**src/rtl/uart_pkg.sv**
```systemverilog
// Shared UART definitions: receiver states, oversampling constants and baud divider.
package uart_pkg;

  typedef enum logic [1:0] {
    IDLE,
    START,
    DATA,
    STOP
  } rx_state_t;

  localparam int unsigned OVERSAMPLE = 16;
  localparam int unsigned MID_TICK   = 7;
  localparam int unsigned LAST_TICK  = 15;

  // Clocks per oversample tick, truncated.
  function automatic int unsigned baud_div(input int unsigned clk_hz, input int unsigned baud);
    return clk_hz / (baud * OVERSAMPLE);
  endfunction

endpackage

```
**src/rtl/uart_rx_core.sv**
```systemverilog
// UART 8N1 deserialiser: input synchroniser, 16x tick generator and frame FSM.
module uart_rx_core
  import uart_pkg::*;
#(
  parameter int unsigned DATA_WIDTH = 8,
  parameter int unsigned CLK_FREQ   = 100_000_000,
  parameter int unsigned BAUDRATE   = 115200
) (
  input  logic                  clk,
  input  logic                  reset,
  input  logic                  rx,
  output logic [DATA_WIDTH-1:0] rx_byte,
  output logic                  byte_valid,
  output logic                  frame_err
);

  localparam int unsigned DIV   = baud_div(CLK_FREQ, BAUDRATE);
  localparam int unsigned DIV_W = (DIV > 1) ? $clog2(DIV) : 1;
  localparam int unsigned BIT_W = (DATA_WIDTH > 1) ? $clog2(DATA_WIDTH) : 1;
  localparam int unsigned TCK_W = $clog2(OVERSAMPLE);

  logic [1:0]            sync_q;
  logic                  rx_s;
  logic [DIV_W-1:0]      div_cnt;
  logic                  b_tick;
  rx_state_t             state;
  logic [TCK_W-1:0]      tick_cnt;
  logic [BIT_W-1:0]      bit_cnt;
  logic [DATA_WIDTH-1:0] shreg;

  assign rx_s    = sync_q[1];
  assign b_tick  = (div_cnt == DIV_W'(DIV - 1));
  assign rx_byte = shreg;

  // Two-flop synchroniser, resets to the idle-high line level.
  always_ff @(posedge clk) begin
    if (reset) sync_q <= 2'b11;
    else       sync_q <= {sync_q[0], rx};
  end

  // Free-running oversample tick divider.
  always_ff @(posedge clk) begin
    if (reset)       div_cnt <= '0;
    else if (b_tick) div_cnt <= '0;
    else             div_cnt <= div_cnt + DIV_W'(1);
  end

  always_ff @(posedge clk) begin
    if (reset) begin
      state      <= IDLE;
      tick_cnt   <= '0;
      bit_cnt    <= '0;
      shreg      <= '0;
      byte_valid <= 1'b0;
      frame_err  <= 1'b0;
    end else begin
      byte_valid <= 1'b0;
      frame_err  <= 1'b0;
      case (state)
        IDLE: begin
          if (!rx_s) begin
            state    <= START;
            tick_cnt <= '0;
          end
        end
        START: begin
          if (b_tick) begin
            if (tick_cnt == TCK_W'(MID_TICK)) begin
              // A start bit that is high again at mid-bit was a glitch.
              tick_cnt <= '0;
              state    <= rx_s ? IDLE : DATA;
            end else begin
              tick_cnt <= tick_cnt + TCK_W'(1);
            end
          end
        end
        DATA: begin
          if (b_tick) begin
            if (tick_cnt == TCK_W'(LAST_TICK)) begin
              tick_cnt <= '0;
              shreg    <= {rx_s, shreg[DATA_WIDTH-1:1]};
              if (bit_cnt == BIT_W'(DATA_WIDTH - 1)) begin
                bit_cnt <= '0;
                state   <= STOP;
              end else begin
                bit_cnt <= bit_cnt + BIT_W'(1);
              end
            end else begin
              tick_cnt <= tick_cnt + TCK_W'(1);
            end
          end
        end
        STOP: begin
          if (b_tick) begin
            if (tick_cnt == TCK_W'(LAST_TICK)) begin
              tick_cnt <= '0;
              state    <= IDLE;
              if (rx_s) byte_valid <= 1'b1;
              else      frame_err  <= 1'b1;
            end else begin
              tick_cnt <= tick_cnt + TCK_W'(1);
            end
          end
        end
        default: state <= IDLE;
      endcase
    end
  end

endmodule

```
**src/rtl/uart_rx_fifo.sv**
```systemverilog
// UART receiver with a first-word-fall-through receive FIFO and status pulses.
module uart_rx_fifo
  import uart_pkg::*;
#(
  parameter int unsigned DATA_WIDTH = 8,
  parameter int unsigned FIFO_AW    = 3,
  parameter int unsigned CLK_FREQ   = 100_000_000,
  parameter int unsigned BAUDRATE   = 115200
) (
  input  logic                  clk,
  input  logic                  reset,
  input  logic                  rx,
  input  logic                  rx_pop,
  output logic [DATA_WIDTH-1:0] rx_data,
  output logic                  rx_empty,
  output logic                  rx_full,
  output logic                  rx_done,
  output logic                  rx_frame_err,
  output logic                  rx_overrun
);

  localparam int unsigned DEPTH = 1 << FIFO_AW;
  localparam int unsigned PTR_W = FIFO_AW + 1;

  logic [DATA_WIDTH-1:0] rx_byte;
  logic                  byte_valid;
  logic                  frame_err;
  logic [DATA_WIDTH-1:0] mem [DEPTH];
  logic [PTR_W-1:0]      wr_ptr;
  logic [PTR_W-1:0]      rd_ptr;
  logic                  do_push;
  logic                  do_pop;

  uart_rx_core #(
    .DATA_WIDTH (DATA_WIDTH),
    .CLK_FREQ   (CLK_FREQ),
    .BAUDRATE   (BAUDRATE)
  ) u_core (
    .clk        (clk),
    .reset      (reset),
    .rx         (rx),
    .rx_byte    (rx_byte),
    .byte_valid (byte_valid),
    .frame_err  (frame_err)
  );

  assign rx_empty = (wr_ptr == rd_ptr);
  assign rx_full  = (wr_ptr[FIFO_AW] != rd_ptr[FIFO_AW]) &&
                    (wr_ptr[FIFO_AW-1:0] == rd_ptr[FIFO_AW-1:0]);
  assign do_pop   = rx_pop && !rx_empty;
  // A pop in the same clk frees the slot, so a full FIFO still accepts the byte.
  assign do_push  = byte_valid && (!rx_full || do_pop);
  assign rx_data  = rx_empty ? '0 : mem[rd_ptr[FIFO_AW-1:0]];

  always_ff @(posedge clk) begin
    if (do_push) mem[wr_ptr[FIFO_AW-1:0]] <= rx_byte;
  end

  always_ff @(posedge clk) begin
    if (reset) begin
      wr_ptr       <= '0;
      rd_ptr       <= '0;
      rx_done      <= 1'b0;
      rx_frame_err <= 1'b0;
      rx_overrun   <= 1'b0;
    end else begin
      if (do_push) wr_ptr <= wr_ptr + PTR_W'(1);
      if (do_pop)  rd_ptr <= rd_ptr + PTR_W'(1);
      rx_done      <= byte_valid;
      rx_frame_err <= frame_err;
      rx_overrun   <= byte_valid && !do_push;
    end
  end

endmodule
```
**config.mk**
```make
export PLATFORM = ihp-sg13g2
export DESIGN_NAME = uart_rx_fifo
export DESIGN_NICKNAME = d
export VERILOG_FILES = /design/src/rtl/uart_pkg.sv /design/src/rtl/uart_rx_core.sv /design/src/rtl/uart_rx_fifo.sv
export SDC_FILE = /design/constraint.sdc
export NUM_CORES = 1
export LEC_CHECK = 0
export ABC_CLOCK_PERIOD_IN_PS = 1500
export BUFFER_PORTS_ARGS = -buffer_cell sg13g2_buf_4
export CORE_MARGIN = 30
export CORE_UTILIZATION = 60
export DETAILED_ROUTE_END_ITERATION = 8
export HOLD_SLACK_MARGIN = 0.06
export PLACE_DENSITY_LB_ADDON = 0.3
export SLEW_MARGIN = 5
export SYNTH_ARGS = -nofsm -noshare
export SYNTH_HDL_FRONTEND = slang
export SYNTH_HIERARCHICAL = 1
export SYNTH_SLANG_ARGS = --single-unit
```
**constraint.sdc**
```tcl
create_clock -name clk -period 1.5 [get_ports clk]
set_input_delay 0.225 -clock clk [delete_from_list [all_inputs] [get_ports clk]]
set_output_delay 0.225 -clock clk [all_outputs]
set_load 0.01 [all_outputs]
```
**ihp-sg13g2_excerpts/config.mk**
```make
# Some lines of ihp-sg13g2/config.mk
# The design's config.mk overrides what is set with ?=.
export DONT_USE_CELLS += \
sg13g2_lgcp_1 \
sg13g2_sighold \
sg13g2_slgcp_1 \
sg13g2_dfrbp_2
export CORE_MARGIN ?= 17.5
export PLACE_DENSITY ?= 0.65
export MIN_ROUTING_LAYER    ?= Metal2
export MAX_ROUTING_LAYER    ?= Metal5
```
**ihp-sg13g2_excerpts/tech.lef**
```lef
# Some lines of ihp-sg13g2/lef/sg13g2_tech.lef
LAYER Metal1
  TYPE ROUTING ;
  DIRECTION HORIZONTAL ;
  PITCH 0.42 ;
  WIDTH 0.16 ;
END Metal1
LAYER Metal2
  TYPE ROUTING ;
  DIRECTION VERTICAL ;
  PITCH 0.48 ;
  WIDTH 0.20 ;
END Metal2
LAYER Metal3
  TYPE ROUTING ;
  DIRECTION HORIZONTAL ;
  PITCH 0.42 ;
  WIDTH 0.20 ;
END Metal3
LAYER Metal4
  TYPE ROUTING ;
  DIRECTION VERTICAL ;
  PITCH 0.48 ;
  WIDTH 0.20 ;
END Metal4
LAYER Metal5
  TYPE ROUTING ;
  DIRECTION HORIZONTAL ;
  PITCH 0.42 ;
  WIDTH 0.20 ;
END Metal5
# Some lines of ihp-sg13g2/lef/sg13g2_stdcell.lef
SITE CoreSite
  CLASS CORE ;
  SIZE 0.48 BY 3.78 ;
END CoreSite
```
**ihp-sg13g2_excerpts/setRC.tcl**
```tcl
# Some lines of ihp-sg13g2/setRC.tcl
# Resistance in kohm and capacitance in pF, per um of wire. Final timing uses extracted values instead.
set_layer_rc -layer Metal2 -resistance 2.53519E-03 -capacitance 1.69121E-04
set_layer_rc -layer Metal3 -resistance 1.54329E-03 -capacitance 1.82832E-04
set_layer_rc -layer Metal4 -resistance 6.31424E-04 -capacitance 1.66454E-04
set_layer_rc -layer Metal5 -resistance 6.84051E-04 -capacitance 8.57431E-05
set_wire_rc -signal -resistance 2.07259E-03 -capacitance 1.73072E-04
set_wire_rc -clock -resistance 2.48603E-03 -capacitance 1.44812E-04
```
**ihp-sg13g2_excerpts/cells.lib**
```liberty
/* Excerpt of the cell library that the flow read, with its values unchanged. It holds, for a
   selection of cell families, the type with the most total area after synthesis of run 1. It also
   covers part of the worst setup path after layout of run 1. Delay tables are given for some arcs
   of that path. Of an arc's conditions, only those that set its delay on the path are kept. Other
   cells, attributes and tables are omitted. */
/* ihp-sg13g2/lib/sg13g2_stdcell_typ_1p20V_25C.lib */
library (sg13g2_stdcell_typ_1p20V_25C) {
  delay_model : table_lookup;
  capacitive_load_unit (1,pf);
  leakage_power_unit : "1pW";
  time_unit : "1ns";
  voltage_unit : "1V";
  nom_temperature : 25;
  nom_voltage : 1.2;
  operating_conditions (sg13g2_stdcell_typ_1p20V_25C) {
    process : 1;
    temperature : 25;
    voltage : 1.2;
  }
  lu_table_template (TIMING_DELAY_7x7ds1) {
    variable_1 : input_net_transition;
    variable_2 : total_output_net_capacitance;
  }
  cell (sg13g2_a21oi_1) {
    area : 9.072;
    cell_leakage_power : 114.477;
    pin (Y) {
      direction : "output";
      function : "!((A1*A2)+B1)";
      max_capacitance : 0.3;
      timing () {
        related_pin : "B1";
        timing_sense : negative_unate;
        timing_type : combinational;
        when : "(A1 * !A2)";
        cell_fall (TIMING_DELAY_7x7ds1) {
          index_1 ("0.0186, 0.0966, 0.174, 0.3294, 0.6408, 1.263, 2.5074");
          index_2 ("0.001, 0.0234, 0.039, 0.0648, 0.108, 0.18, 0.3");
          values ( \
            "0.0222611, 0.0743531, 0.10908, 0.166455, 0.262454, 0.422416, 0.68893", \
            "0.0440485, 0.120523, 0.158282, 0.216673, 0.31273, 0.47274, 0.739557", \
            "0.0556424, 0.155019, 0.199287, 0.263072, 0.361697, 0.521813, 0.78804", \
            "0.0705636, 0.206756, 0.263456, 0.340963, 0.451861, 0.618426, 0.885465", \
            "0.0902977, 0.282609, 0.35997, 0.462048, 0.600134, 0.793414, 1.07854", \
            "0.11463, 0.387467, 0.498386, 0.638619, 0.826027, 1.07259, 1.41312", \
            "0.142128, 0.521548, 0.682962, 0.887897, 1.14802, 1.48885, 1.93339" \
          );
        }
      }
    }
    pin (A1) {
      direction : "input";
      capacitance : 0.00301392;
    }
    pin (A2) {
      direction : "input";
      capacitance : 0.00304949;
    }
    pin (B1) {
      direction : "input";
      capacitance : 0.00287829;
    }
  }
  cell (sg13g2_buf_8) {
    area : 23.5872;
    pin (X) {
      direction : "output";
      function : "A";
      max_capacitance : 2.4;
      timing () {
        related_pin : "A";
        timing_sense : positive_unate;
        timing_type : combinational;
        cell_rise (TIMING_DELAY_7x7ds1) {
          index_1 ("0.0186, 0.0966, 0.174, 0.3294, 0.6408, 1.263, 2.5074");
          index_2 ("0.001, 0.1872, 0.312, 0.5184, 0.864, 1.44, 2.4");
          values ( \
            "0.0558704, 0.128711, 0.172578, 0.244419, 0.365035, 0.565099, 0.898737", \
            "0.0936785, 0.167695, 0.211413, 0.283443, 0.403843, 0.604508, 0.938082", \
            "0.118276, 0.194256, 0.23788, 0.309986, 0.430223, 0.630608, 0.964049", \
            "0.153844, 0.234287, 0.277558, 0.348997, 0.468887, 0.668695, 1.00243", \
            "0.202884, 0.292883, 0.335451, 0.406911, 0.526009, 0.725633, 1.05896", \
            "0.269509, 0.377137, 0.419155, 0.489546, 0.608051, 0.806617, 1.13888", \
            "0.359444, 0.487487, 0.536873, 0.606497, 0.725066, 0.923544, 1.25452" \
          );
        }
      }
    }
    pin (A) {
      direction : "input";
      capacitance : 0.00856578;
    }
  }
  cell (sg13g2_dfrbpq_1) {
    area : 48.9888;
    cell_leakage_power : 510.516;
    pin (Q) {
      direction : "output";
      function : "IQ";
      max_capacitance : 0.3;
    }
    pin (CLK) {
      direction : "input";
      capacitance : 0.00276968;
    }
    pin (D) {
      direction : "input";
      capacitance : 0.00141962;
    }
    pin (RESET_B) {
      direction : "input";
      capacitance : 0.00508666;
    }
    ff (IQ,IQN) {
      clear : "RESET_B'";
      clocked_on : "CLK";
      next_state : "D";
    }
  }
  cell (sg13g2_dfrbpq_2) {
    area : 50.8032;
    pin (Q) {
      direction : "output";
      function : "IQ";
      max_capacitance : 0.6;
      timing () {
        related_pin : "CLK";
        timing_sense : non_unate;
        timing_type : rising_edge;
        cell_fall (TIMING_DELAY_7x7ds1) {
          index_1 ("0.0186, 0.0966, 0.174, 0.3294, 0.6408, 1.263, 2.5074");
          index_2 ("0.001, 0.0468, 0.078, 0.1296, 0.216, 0.36, 0.6");
          values ( \
            "0.166796, 0.229169, 0.264228, 0.321604, 0.417295, 0.576601, 0.841756", \
            "0.204373, 0.266674, 0.301771, 0.359087, 0.454836, 0.614001, 0.879566", \
            "0.229688, 0.291984, 0.327085, 0.384473, 0.480137, 0.639458, 0.904642", \
            "0.266348, 0.328652, 0.363775, 0.42114, 0.516847, 0.676008, 0.941281", \
            "0.317347, 0.379652, 0.414753, 0.472102, 0.567793, 0.727, 0.992259", \
            "0.386113, 0.448498, 0.483598, 0.540978, 0.636648, 0.795895, 1.06114", \
            "0.47277, 0.535037, 0.570129, 0.627507, 0.723248, 0.882508, 1.14765" \
          );
        }
      }
    }
    pin (CLK) {
      direction : "input";
      capacitance : 0.00277906;
    }
    pin (D) {
      direction : "input";
      capacitance : 0.00142328;
    }
    pin (RESET_B) {
      direction : "input";
      capacitance : 0.00513072;
    }
    ff (IQ,IQN) {
      clear : "RESET_B'";
      clocked_on : "CLK";
      next_state : "D";
    }
  }
  cell (sg13g2_mux2_1) {
    area : 18.144;
    cell_leakage_power : 246.339;
    pin (X) {
      direction : "output";
      function : "(!S*A0)+(S*A1)";
      max_capacitance : 0.3;
    }
    pin (A0) {
      direction : "input";
      capacitance : 0.00278055;
    }
    pin (A1) {
      direction : "input";
      capacitance : 0.00288461;
    }
    pin (S) {
      direction : "input";
      capacitance : 0.00505031;
    }
  }
  cell (sg13g2_nand2_1) {
    area : 7.2576;
    cell_leakage_power : 81.2456;
    pin (Y) {
      direction : "output";
      function : "!(A*B)";
      max_capacitance : 0.3;
    }
    pin (A) {
      direction : "input";
      capacitance : 0.00288593;
    }
    pin (B) {
      direction : "input";
      capacitance : 0.00297812;
    }
  }
}
```
# ---- Yosys cells after proc, flatten, opt, wreduce, memory -nomap -nowiden
# Memories as Yosys holds them, arrays and structs flattened. A register that Yosys moved wholly into a read port is not among the register bits.
# Index checks and enable logic that the tools add are counted.
dict set report word_totals {
  register_bits 38
  mem_bits_rw 64
  output_inout_bits 13
  elab_cells 80
  mem_count 1
}
dict set report op_classes {
  add_sub_neg 5
  eq_ne 19
  mux 24
  bitwise_logic 3
  reduce_logical 15
}
# name words width read_ports rd_clocked_by_memory_dff write_ports line
set memory_table {}
lappend memory_table {mem 8 8 1 1 1 uart_rx_fifo.sv:28} ;# logic [DATA_WIDTH-1:0] mem [DEPTH];
# cell count
set op_table {}
lappend op_table {{two-way mux 4 bit} 5}
lappend op_table {{two-way mux 2 bit} 9}
lappend op_table {{inequality test 2 x 1 -> 1 bit, second input constant} 8}
lappend op_table {{adder 4 x 1 -> 4 bit, second input constant} 3}
lappend op_table {{case mux 4 bit (3 select lines)} 1}
lappend op_table {{two-way mux 3 bit} 3}
lappend op_table {{two-way mux 8 bit} 1}
lappend op_table {{case mux 2 bit (4 select lines)} 1}
lappend op_table {{AND reduction 8 bit} 1}
lappend op_table {{adder 6 x 1 -> 6 bit, second input constant} 1}
lappend op_table {{== test 6 bit, second input constant} 1}
lappend op_table {{AND reduction 3 bit} 2}
lappend op_table {{== test 2 bit, second input constant} 2}
lappend op_table {{== test 4 x 3 -> 1 bit, second input constant} 1}
lappend op_table {{== test 4 bit} 1}
lappend op_table {{== test 4 bit, second input constant} 1}
lappend op_table {{logical AND 1 bit} 4}
lappend op_table {{two-way mux 1 bit} 4}
lappend op_table {{OR reduction 2 bit} 2}
lappend op_table {{OR reduction 4 bit} 1}
lappend op_table {{adder 3 x 1 -> 3 bit, second input constant} 1}
lappend op_table {{== test 3 bit} 1}
lappend op_table {{== test 3 bit, second input constant} 1}
lappend op_table {{logical NOT 1 bit} 3}
lappend op_table {{other kinds (6)} 8}

# ---- Logic depth before layout (Yosys ltp)
# Gate-level depths: netlist of run 1.
dict set report logic_depth {
  ltp_word 7
  ltp_mapped 6
  depth_no_buf 5
}

# ---- Cells and area by module
# The synthesis of run 1 kept the hierarchy.
# module instances cells_each area_per_inst_um2 seq_area_each_um2
set by_module_without_submodules {}
lappend by_module_without_submodules {uart_rx_fifo 1 259 6580.8 3821.1}
lappend by_module_without_submodules {uart_rx_core 1 125 2340.6 1322.7}

# ---- Worst setup path after synthesis of run 1
# Ideal clock, no wire load.
dict set report synth_timing {
  kind {reg2reg}
  startpoint {register wr_ptr[2]}
  endpoint {memory mem[1][1]}
  arrival_ns 1.163
  required_ns 1.378
  path_slack_ns 0.215
  path_stages_with_launch 5
  path_buffers 0
  synth_period_minus_slack_ns 1.285
  path_cell_list {dfrbpq_1 > xor2_1 > nor4_2 > nor4_2 > mux2_1}
}
dict set report synth_via {
  elab_chain_len 7
  elab_cells_between_ends 10
  classes_between {eq/ne (2); mux (2); reduce/logical (6)}
}
# item line
set synth_rtl {}
lappend synth_rtl {{start: declaration} uart_rx_fifo.sv:29} ;# logic [PTR_W-1:0] wr_ptr;
lappend synth_rtl {{start signal: assignment} uart_rx_fifo.sv:67} ;# if (do_push) wr_ptr <= wr_ptr + PTR_W'(1);
lappend synth_rtl {{== test 4 bit or == test 3 bit (tied branches)} {uart_rx_fifo.sv:47, uart_rx_fifo.sv:49}}
lappend synth_rtl {{logical NOT 1 bit or logical AND 1 bit (tied branches)} {uart_rx_fifo.sv:50, uart_rx_fifo.sv:48}}
lappend synth_rtl {{logical AND 1 bit or logical NOT 1 bit (tied branches)} {uart_rx_fifo.sv:50, uart_rx_fifo.sv:52}}
lappend synth_rtl {{logical OR 1 bit} uart_rx_fifo.sv:52} ;# assign do_push = byte_valid && (!rx_full || do_pop);
lappend synth_rtl {{logical AND 1 bit} uart_rx_fifo.sv:52}
lappend synth_rtl {{two-way mux 1 bit} uart_rx_fifo.sv:56} ;# if (do_push) mem[wr_ptr[FIFO_AW-1:0]] <= rx_byte;
lappend synth_rtl {{two-way mux 1 bit (not written as such)} uart_rx_fifo.sv:56}
lappend synth_rtl {{end: declaration} uart_rx_fifo.sv:28}
# Parallel ways exist; a longest one is shown, timed or not.

# ---- Final worst setup path of run 1
dict set report layout_timing {
  startpoint {register wr_ptr[2]}
  endpoint {output rx_data[3]}
}
dict set report layout_via {
  elab_chain_len 2
}
# item line
set layout_rtl {}
lappend layout_rtl {{== test 4 bit} uart_rx_fifo.sv:47} ;# assign rx_empty = (wr_ptr == rd_ptr);
lappend layout_rtl {{two-way mux 8 bit} uart_rx_fifo.sv:53} ;# assign rx_data = rx_empty ? '0 : mem[rd_ptr[FIFO_AW-1:0]];
lappend layout_rtl {{end: declaration} uart_rx_fifo.sv:14} ;# output logic [DATA_WIDTH-1:0] rx_data,
# Every way passes these cells.

# ---- Cells and area after synthesis of run 1, for the excerpt's cell types
# lib_cell count area_um2
set synth_cell_usage {}
lappend synth_cell_usage {dfrbpq_1 105 5143.8}
lappend synth_cell_usage {mux2_1 74 1342.7}
lappend synth_cell_usage {a21oi_1 23 208.7}
lappend synth_cell_usage {nand2_1 22 159.7}
lappend synth_cell_usage {{types not in the excerpt (27)} 160 2066.6}
lappend synth_cell_usage {{all cells} 384 8921.4}

# ---- Cell delays on the worst setup path of the routed design of run 1
# Loads are pin plus wire capacitance. Wire resistance can move a delay away from a plain table lookup.
dict set report layout_launch {
  kind {reg2out}
  launch_clk_at_ns 0.3368
}
# lib_cell arc edges wire_delay_in_ns input_slew_ns output_load_pF arc_delay_ns t_out_ns
set layout_path_arcs {}
lappend layout_path_arcs {dfrbpq_2 {CLK to Q} {rise to fall} 0.0000 0.0378 0.0116 0.1904 0.5272}
lappend layout_path_arcs {xor2_1 {A to X} {fall to fall} 0.0001 0.0312 0.0082 0.1121 0.6394}
lappend layout_path_arcs {buf_2 {A to X} {fall to fall} 0.0001 0.0680 0.0238 0.1150 0.7546}
lappend layout_path_arcs {nor4_2 {B to Y} {fall to rise} 0.0002 0.0492 0.0180 0.2184 0.9731}
lappend layout_path_arcs {buf_8 {A to X} {rise to rise} 0.0004 0.2082 0.0547 0.1476 1.1212}
lappend layout_path_arcs {a21oi_1 {B1 to Y} {rise to fall} 0.0012 0.0464 0.0046 0.0398 1.1622}
lappend layout_path_arcs {buf_4 {A to X} {fall to fall} 0.0000 0.0494 0.0135 0.0858 1.2480}
dict set report layout_path_end {
  arrival_ns 1.2483
  required_ns 1.2750
  path_slack_ns 0.0267
}

==> impl_metrics.env, run 1 <==
export IMPL_metal2Wirelength_um=7550
export IMPL_grt_pass1_vias=3219
export IMPL_io_pins=17
export IMPL_grt_start_max_net_pins=17
export IMPL_firstDrtPassIters=4
export IMPL_drv_fanout=1
export IMPL_powerDensity_mw_per_mm2=498
export IMPL_critPathLaunch="wr_ptr[2]$_SDFFE_PP0P_"
export IMPL_dieArea_mm2=0.0331
export IMPL_syn_area_per_cell_um2=23.2
export IMPL_required_ps=1270
export IMPL_fmax_ghz=0.679
export IMPL_wl_metal4_um=342
export IMPL_cts_htree_levels=4
export IMPL_cts_tree="built"
export IMPL_die_h_um=182
export IMPL_violations="max-fanout violations"
export IMPL_worstRegToRegCells=4
export IMPL_power_leakage_nw=320
export IMPL_setup_tns_final_ps=0
export IMPL_synth_cell_types=31
export IMPL_avgRoutedWirePerCell_um=23.8
export IMPL_placed_cells=521
export IMPL_rsz0062_at_grt="true"
export IMPL_r2r_slack_ps=100
export IMPL_fp_dieW_um=182
export IMPL_ys_ff_latch=105
export IMPL_yosysSeqAreaShare_pct=57.7
export IMPL_ys_warn_count=4
export IMPL_critPathMaxFanout=8
export IMPL_rr_startpoint="wr_ptr[1]$_SDFFE_PP0P_"
export IMPL_antenna_cells=0
export IMPL_end_kind="output pin"
export IMPL_max_slew_margin_pct=74.5
export IMPL_avgViaCountPerCell=5.71
export IMPL_finalClockSkew_ps=5.11
export IMPL_path_buf_inv=3
export IMPL_path_class="flip-flop to output pin"
export IMPL_vias=3204
export IMPL_numClockSinks=105
export IMPL_area_growth_pct=20.2
export IMPL_drive_gt1_share_pct=11.9
export IMPL_slowest_stage="nor4_2"
export IMPL_antenna_found_initial=0
export IMPL_antenna_left=0
export IMPL_port_buffers=16
export IMPL_grt_pass1_wl_um=20700
export IMPL_route_top_layer_used="Metal5"
export IMPL_worstPathCellList="xor2_1, buf_2, nor4_2, buf_8, a21oi_1, buf_4"
export IMPL_cp_start_kind="flip-flop"
export IMPL_final_nets=560
export IMPL_grt_overflow_total=0
export IMPL_gp_congestion=0.476
export IMPL_ir_worst_vdd_uv=5280
export IMPL_clkTransAtPathRegs_ps=40
export IMPL_path_depth=6
export IMPL_drt_total_wl_um=13400
export IMPL_finalSetupViolCount=0
export IMPL_drtIter0Drc=134
export IMPL_grt_usage_pct=5.32
export IMPL_cts_root_buffer="buf_4"
export IMPL_metal3_length_um=5460
export IMPL_slowest_delay_ps=220
export IMPL_clockBufferDepth=2
export IMPL_start_util_pct=60.7
export IMPL_slew_violations=0
export IMPL_worstPathArrival_ps=1250
export IMPL_finalCriticalPeriod_ps=1470
export IMPL_hold_viol_final=0
export IMPL_tapCellCount=0
export IMPL_hpwl_um=9770
export IMPL_layout_cells_non_filler=561
export IMPL_synth_area_mm2=0.00892
export IMPL_tightest_slew_ps=640
export IMPL_core_rowCount=32
export IMPL_hold_class="input port to flip-flop"
export IMPL_cts_made_buffers=17
export IMPL_syn_inst=384
export IMPL_endpoint="rx_data[3]"
export IMPL_fill_cells=584
export IMPL_period_share_pct=98.2
export IMPL_outcome="complete, but fails checks"
export IMPL_drc=0
export IMPL_core_mm2=0.0147
export IMPL_crit_family="buffers and inverters"
export IMPL_cap_violations=0
export IMPL_clkLatencyLatePin_ps=340
export IMPL_r2r_end="mem[2][3]$_DFFE_PP_"
flip-flops by register name, summed over array words and instances (netlist names), named ones only:
signal	flops
mem	64
u_core/rx_byte	8
u_core/div_cnt	6
rd_ptr	4
u_core/tick_cnt	4
wr_ptr	4
u_core/bit_cnt	3
u_core/state	2
u_core/sync_q	2
rx_done	1
rx_frame_err	1
rx_overrun	1
u_core/byte_valid	1
u_core/frame_err	1
kinds of logic (layout without fill, tap and decap cells):
| group | after synthesis | in the layout | share of synthesized area, % |
|---|---|---|---|
| muxes | 90 | 90 | 21.9 |
| and+or+nand+nor | 115 | 115 | 12.6 |
| buffers and inverters | 26 | 100 | 2.20 |
| other | 2 | 105 | 0.163 |
| AOI/OAI and AO/OA | 33 | 33 | 3.42 |
| DFF | 105 | 105 | 57.7 |
| xor gates and xnor gates | 13 | 13 | 2.12 |
power by group:
part           total, mW  internal, mW  switching, mW
sequential          3.80          3.79        0.00930
combinational     0.0669        0.0169         0.0500
clock               1.48         0.819          0.659
total               5.34          4.63          0.718
Yosys cell counts (all sizes together):
| master | count | area [µm²] |
|---|---|---|
| nand3b | 2 | 25.4 |
| nand3 | 8 | 72.6 |
| or3 | 6 | 79.8 |
| inv | 6 | 32.7 |
| buf | 20 | 163 |
| xnor2 | 2 | 29.0 |
| and2 | 4 | 36.3 |
| mux2 | 74 | 1340 |
| dfrbpq | 105 | 5140 |
| a21oi | 23 | 209 |
| or4 | 1 | 16.3 |
| nor3 | 8 | 79.8 |
| and3 | 4 | 50.8 |
| nand2 | 22 | 160 |
| mux4 | 16 | 610 |
| nor2 | 12 | 87.1 |
| xor2 | 11 | 160 |
| a221oi | 1 | 14.5 |
| or2 | 6 | 54.4 |
| o21ai | 9 | 81.6 |
| nand4 | 7 | 76.2 |
| nor4 | 6 | 109 |
| tiehi | 2 | 14.5 |
| nor2b | 14 | 127 |
| nand2b | 13 | 118 |
| and4 | 2 | 29.0 |
how the worst min path moves through the flow:
stage	from	endpoint	slack, ps	cells after the start
5_1_grt	rx_pop	rx_overrun$_SDFF_PP0_	180	3
3_3_place_gp	u_core/frame_err$_SDFF_PP0_	rx_frame_err$_SDFF_PP0_	250	1
3_5_place_dp	u_core/frame_err$_SDFF_PP0_	rx_frame_err$_SDFF_PP0_	270	1
6_report	rx_pop	rx_overrun$_SDFF_PP0_	180	3
2_1_floorplan	u_core/frame_err$_SDFF_PP0_	rx_frame_err$_SDFF_PP0_	250	1
4_1_cts	rx_pop	rx_overrun$_SDFF_PP0_	130	3
routing by layer:
| metal | vias up | global-route usage [%] |
|---|---|---|
| Metal1 | 1722 | - |
| Metal2 | 1418 | 13.6 |
| Metal3 | 62 | 8.22 |
| Metal4 | 2 | 0 |
| Metal5 | - | 0 |
timing repair:
action	CTS	global route
setup buffers	3	11
hold buffers	2	0
setup endpoints to repair	9	36
hold endpoints to repair	2	0
pin swaps	2	2
resized for setup	9	14
layout make-up:
class	count	area, µm²	share of cell area, %
clock buffer	17	392	3.65
clock inverter	7	38.1	0.355
inverter	6	32.7	0.305
multi-input combinational	251	3600	33.6
sequential	105	5150	48.1
tie	105	762	7.11
timing repair buffer	70	746	6.95
cells in the final DEF, fill, tap and decap left out, types with 4 or more instances in the layout:
| master | count |
|---|---|
| dfrbpq_2 | 6 |
| xor2_1 | 11 |
| nand4_1 | 7 |
| a21oi_1 | 17 |
| buf_1 | 38 |
| mux4_1 | 16 |
| nor4_2 | 4 |
| and3_1 | 4 |
| or3_1 | 4 |
| a21oi_2 | 6 |
| nor3_1 | 7 |
| dfrbpq_1 | 99 |
| buf_8 | 21 |
| buf_4 | 18 |
| inv_1 | 13 |
| mux2_1 | 74 |
| o21ai_1 | 9 |
| buf_2 | 8 |
| nand3_1 | 8 |
| nor2_1 | 12 |
| nand2b_1 | 13 |
| nand2_1 | 22 |
| and2_1 | 4 |
| tiehi | 105 |
| nor2b_1 | 14 |
| or2_1 | 6 |
stage by stage:
step / total power [mW] / utilization [%] / hold slack, ps / setup slack [ps] / instance area, µm²
finish: 5.34 / 73.0 / 180 / 26.7 / 10700
global route: 5.47 / 73.0 / 176 / -43.5 / 10700
CTS: 5.37 / 71.9 / 134 / -2.08 / 10600
detailed placement: 3.90 / 68.4 / 266 / 0.0242 / 10100
global placement: 3.90 / 68.4 / 253 / 38.7 / 10100
floorplan: 3.89 / - / 246 / 215 / 9670
worst reg2reg max path: stages, from the launching register on:
cell and delay, ps:
dfrbpq_2 210, xor2_1 140, or4_2 150, nand4_1 540, mux2_1 250
Note: power is estimated with default switching activity, not from simulation.
==> run 2: changes to the inputs <==
- PLACE_DENSITY: not set -> 0.79
- PLACE_DENSITY_LB_ADDON: 0.3 -> not set
==> run 2 against run 1 <==
  * The run still ends with max-fanout violations unresolved
  * Clock power hardly changed
  * Global-route usage is 0.15 points higher
  * Setup slack better by 43 ps
  * Combinational power is 1% lower
  * Clock skew is 1.1 ps lower
  * Die area stayed put
  * Sequential cell count stayed put
==> impl_metrics.env, run 2 (synthesis results as in run 1) <==
export IMPL_fmax_ghz=0.699
export IMPL_drc=0
export IMPL_clock_power_share_pct=27.7
export IMPL_io_pins=17
export IMPL_stdcell_area_mm2=0.0107
export IMPL_powerDensity_mw_per_mm2=499
export IMPL_antenna_cells=0
export IMPL_tapCellCount=0
export IMPL_cts_root_buffer="buf_4"
export IMPL_grt_use_metal2_pct=14.0
export IMPL_postPlaceCellArea_mm2=0.0100
export IMPL_r2r_end="mem[4][6]$_DFFE_PP_"
export IMPL_final_nets=561
export IMPL_cap_violations=0
export IMPL_placed_cells=522
export IMPL_required_ps=1270
export IMPL_end_kind="output pin"
export IMPL_core_mm2=0.0147
export IMPL_pwr_share_seq_pct=71.1
export IMPL_cts_tree="built"
export IMPL_hold_path_endpoint="rx_overrun$_SDFF_PP0_"
export IMPL_layout_cells_non_filler=562
export IMPL_busiest_layer="Metal2"
export IMPL_cts_htree_levels=4
export IMPL_r2r_slack_ps=110
export IMPL_worstPathArrival_ps=1210
export IMPL_p_sw_mw=0.717
export IMPL_worstHoldStart="rx_pop"
export IMPL_numClockSinks=105
export IMPL_layout_common_cells="105 x tiehi, 104 x dfrbpq_1, 74 x mux2_1"
export IMPL_worstRegToRegCells=5
export IMPL_fp_dieW_um=182
export IMPL_power_leakage_nw=309
export IMPL_area_growth_pct=20.1
export IMPL_finalClockSkew_ps=3.99
export IMPL_avgViaCountPerCell=5.55
export IMPL_rr_startpoint="rd_ptr[3]$_SDFFE_PP0P_"
export IMPL_avgRoutedWirePerCell_um=23.4
export IMPL_pwr_share_comb_pct=1.2
export IMPL_use_metal4_pct=0
export IMPL_grt_pass1_vias=3390
export IMPL_grt_overflow_total=0
export IMPL_drtIter0Drc=93
export IMPL_final_common_cell="tiehi"
export IMPL_start_util_pct=60.7
export IMPL_port_buffers=16
export IMPL_largest_reg_flops=64
export IMPL_cts_made_buffers=17
export IMPL_metal3_usage_pct=8.46
export IMPL_switching_share_pct=13.4
export IMPL_ir_worst_vdd_uv=6320
export IMPL_grt_start_max_net_pins=17
export IMPL_hold_depth=3
export IMPL_clkLatencyLatePin_ps=340
export IMPL_slew_violations=0
export IMPL_clkTransAtPathRegs_ps=40
export IMPL_rsz0062_at_grt="true"
export IMPL_grt_pass1_wl_um=21400
export IMPL_drt_total_wl_um=13100
export IMPL_clockBufferDepth=2
export IMPL_violations="max-fanout violations"
export IMPL_setup_tns_final_ps=0
export IMPL_core_rowCount=32
export IMPL_grt_usage_pct=5.46
export IMPL_cellInternalPower_mw=4.62
export IMPL_cp_start_kind="flip-flop"
export IMPL_max_slew_margin_pct=78.7
export IMPL_firstDrtPassIters=4
export IMPL_vias=3121
export IMPL_die_h_um=182
export IMPL_antenna_left=0
export IMPL_dieArea_mm2=0.0331
export IMPL_finalSetupViolCount=0
export IMPL_critPathMaxFanout=8
export IMPL_gp_congestion=0.479
export IMPL_hold_viol_final=0
export IMPL_outcome="complete, but fails checks"
export IMPL_antenna_found_initial=0
export IMPL_period_share_pct=95.3
export IMPL_path_class="flip-flop to output pin"
export IMPL_hold_class="input port to flip-flop"
export IMPL_hpwl_um=9740
export IMPL_tightest_slew_ps=534
export IMPL_finalCriticalPeriod_ps=1430
export IMPL_drv_fanout=1
export IMPL_drive_gt1_share_pct=11.6
## run 2: layer usage
metal / routed length [µm] / part of all wire, %
Metal5: 0 / 0
Metal4: 116 / 0.88
Metal3: 5560 / 42
Metal2: 7470 / 57
## run 2: worst max-delay path, stage by stage (launching register included)
cell,delay [ps]
dfrbpq_1,260
xor2_1,130
nor4_2,140
buf_2,130
buf_8,100
a21oi_2,30
buf_4,80
## run 2: how the worst max path moves through the flow
stage	slack (ps)	from	endpoint	cells after the start
final	70	wr_ptr[0]$_SDFFE_PP0P_	rx_data[6]	6
after global routing	-20	rd_ptr[2]$_SDFFE_PP0P_	rx_data[6]	7
after CTS	0.02	wr_ptr[3]$_SDFFE_PP0P_	rx_data[7]	6
after detailed placement	-10	rx_pop	mem[2][6]$_DFFE_PP_	5
after global placement	50	rx_pop	mem[2][4]$_DFFE_PP_	5
after floorplan	210	wr_ptr[2]$_SDFFE_PP0P_	mem[1][1]$_DFFE_PP_	4
## run 2: layout make-up
| cell class | count | area, µm² |
|---|---|---|
| Clock buffer | 17 | 392 |
| Clock inverter | 7 | 38.1 |
| Fill cell | 631 | 3980 |
| Inverter | 6 | 32.7 |
| Multi-Input combinational cell | 251 | 3610 |
| Sequential cell | 105 | 5150 |
| Tie cell | 105 | 762 |
| Timing Repair Buffer | 71 | 738 |
## run 2: per-stage QoR
step	util [%]	setup WS [ps]	hold slack, ps	power, mW
after floorplan	-	215	246	3.89
after global placement	68.3	50.6	254	3.90
after detailed placement	68.3	-12.2	253	3.90
after CTS	72.0	0.0168	131	5.37
after global routing	72.9	-16.8	136	5.47
final	72.9	70.0	152	5.34
## run 2: power groups by stage
stage	Clock (mW)	Sequential (mW)	Combinational, mW
after detailed placement	0	3.84	0.0583
after CTS	1.51	3.80	0.0615
final	1.48	3.80	0.0662
after global placement	0	3.84	0.0571
after floorplan	0	3.84	0.0502
after global routing	1.59	3.80	0.0773
## run 2: timing repair
action | in CTS | in global routing
hold buffers | 2 | 0
endpoints found under the hold margin | 2 | 0
pin swaps | 3 | 4
resized for setup | 11 | 9
setup buffers | 4 | 10
endpoints found under the setup margin | 16 | 40
==> run 3: changes to the inputs <==
- CTS_BUF_LIST: not set -> sg13g2_buf_4
==> run 3 against run 2 <==
  * The flow still finishes with violations (max-fanout violations)
  * Cell count is 1.2% lower
  * Sequential cell count stayed put
  * Sequential power hardly changed
  * Die area stayed put
  * Combinational power is 4.8% lower
  * Sequential share of layout area is 1.1 points higher
  * Clock power is 32% lower
  * Utilization is 1.7 points lower
  * First-iteration DRC count is 1.1% lower
  * Critical path depth stayed put
  * Clock-buffer cell count stayed put
  * Via count is 0.38% lower
  * Largest cell class unchanged
==> impl_metrics.env, run 3 (synthesis results as in run 1) <==
export IMPL_final_common_cell="tiehi"
export IMPL_hold_depth=2
export IMPL_gp_congestion=0.479
export IMPL_numClockSinks=105
export IMPL_required_ps=1270
export IMPL_worstRegToRegCells=5
export IMPL_drv_fanout=1
export IMPL_drive_gt1_share_pct=10.5
export IMPL_rr_startpoint="rd_ptr[3]$_SDFFE_PP0P_"
export IMPL_outcome="complete, but fails checks"
export IMPL_hold_viol_final=0
export IMPL_start_util_pct=60.7
export IMPL_hold_class="input port to flip-flop"
export IMPL_cts_root_buffer="buf_4"
export IMPL_power_leakage_nw=316
export IMPL_hpwl_um=9740
export IMPL_final_util_pct=71.3
export IMPL_io_pins=17
export IMPL_cts_tree="built"
export IMPL_layout_common_cells="105 x tiehi, 103 x dfrbpq_1, 74 x mux2_1"
export IMPL_largest_reg_flops=64
export IMPL_clkLatencyLatePin_ps=290
export IMPL_finalCriticalPeriod_ps=1430
export IMPL_worstHoldStart="reset"
export IMPL_r2r_slack_ps=100
export IMPL_grt_pass1_wl_um=21200
export IMPL_avgViaCountPerCell=5.60
export IMPL_area_growth_pct=17.3
export IMPL_max_slew_margin_pct=77.9
export IMPL_antenna_left=0
export IMPL_setup_tns_final_ps=0
export IMPL_fin_ws_ps=73.1
export IMPL_r2r_end="mem[4][6]$_DFFE_PP_"
export IMPL_antenna_cells=0
export IMPL_port_buffers=16
export IMPL_clockBufferDepth=2
export IMPL_wl_metal4_um=60
export IMPL_critPathMaxFanout=5
export IMPL_cts_made_buffers=17
export IMPL_grt_usage_pct=5.43
export IMPL_metal2Wirelength_um=7430
export IMPL_fp_dieW_um=182
export IMPL_hold_path_endpoint="rx_frame_err$_SDFF_PP0_"
export IMPL_fill_cells=655
export IMPL_cap_violations=0
export IMPL_tapCellCount=0
export IMPL_finalClockSkew_ps=6.05
export IMPL_metal3_length_um=5620
export IMPL_end_kind="output pin"
export IMPL_finalSetupViolCount=0
export IMPL_dp_slack_ps=-12.2
export IMPL_cts_htree_levels=4
export IMPL_die_h_um=182
export IMPL_period_share_pct=95.1
export IMPL_cp_start_kind="flip-flop"
export IMPL_placed_cells=522
export IMPL_drt_total_wl_um=13100
export IMPL_slew_violations=0
export IMPL_core_mm2=0.0147
export IMPL_drtIter0Drc=92
export IMPL_stdcell_area_mm2=0.0105
export IMPL_route_top_layer_used="Metal4"
export IMPL_worstPathArrival_ps=1200
export IMPL_grt_pass1_vias=3375
export IMPL_tightest_slew_ps=553
export IMPL_avgRoutedWirePerCell_um=23.6
export IMPL_antenna_found_initial=0
export IMPL_violations="max-fanout violations"
export IMPL_ir_worst_vdd_uv=6300
export IMPL_vias=3109
export IMPL_path_class="flip-flop to output pin"
export IMPL_powerDensity_mw_per_mm2=464
export IMPL_grt_start_max_net_pins=17
export IMPL_core_rowCount=32
export IMPL_clkTransAtPathRegs_ps=50
export IMPL_finalPower_mw=4.86
export IMPL_dieArea_mm2=0.0331
export IMPL_final_nets=554
export IMPL_fmax_ghz=0.701
export IMPL_holdWs_ps=94.2
export IMPL_firstDrtPassIters=4
export IMPL_grt_overflow_total=0
export IMPL_layout_cells_non_filler=555
export IMPL_drc=0
export IMPL_postPlaceCellArea_mm2=0.0100
## run 3: critical path, stage by stage, from the launching register on
cell and delay [ps]:
dfrbpq_1 240, xor2_1 200, nor4_2 80, buf_2 100, buf_1 80, a21oi_1 90, buf_4 120
## run 3: worst max-delay path by stage
stage,end,start,cells after the start
floorplan,mem[1][1]$_DFFE_PP_,wr_ptr[2]$_SDFFE_PP0P_,4
global placement,mem[2][4]$_DFFE_PP_,rx_pop,5
detailed placement,mem[2][6]$_DFFE_PP_,rx_pop,5
CTS,rx_data[0],rd_ptr[1]$_SDFFE_PP0P_,6
global route,rx_data[2],rd_ptr[0]$_SDFFE_PP0P_,6
finish,rx_data[2],rd_ptr[0]$_SDFFE_PP0P_,6
## run 3: report_power, final
| group | switching [mW] | internal [mW] |
|---|---|---|
| clock | 0.579 | 0.429 |
| combinational | 0.0489 | 0.0141 |
| sequential | 0.0101 | 3.78 |
## run 3: layout make-up
class	count	area [µm²]	share of cell area, %
Multi-Input combinational cell	251	3580	34.2
Clock buffer	17	247	2.36
Timing Repair Buffer	64	664	6.34
Clock inverter	7	38.1	0.364
Inverter	6	32.7	0.312
Tie cell	105	762	7.28
Sequential cell	105	5150	49.2
## run 3: repair_timing
item	4_1_cts	5_1_grt
hold endpoints to repair	0	0
gates cloned	0	0
resized for setup	6	8
hold buffers	0	0
setup buffers	1	8
setup endpoints to repair	17	38
pin swaps	3	2
## run 3: routing by layer
layer | vias up | global-route usage (%)
Metal4 | 0 | 0
Metal2 | 1378 | 13.7
Metal3 | 25 | 8.52
Metal5 | - | 0
Metal1 | 1706 | -
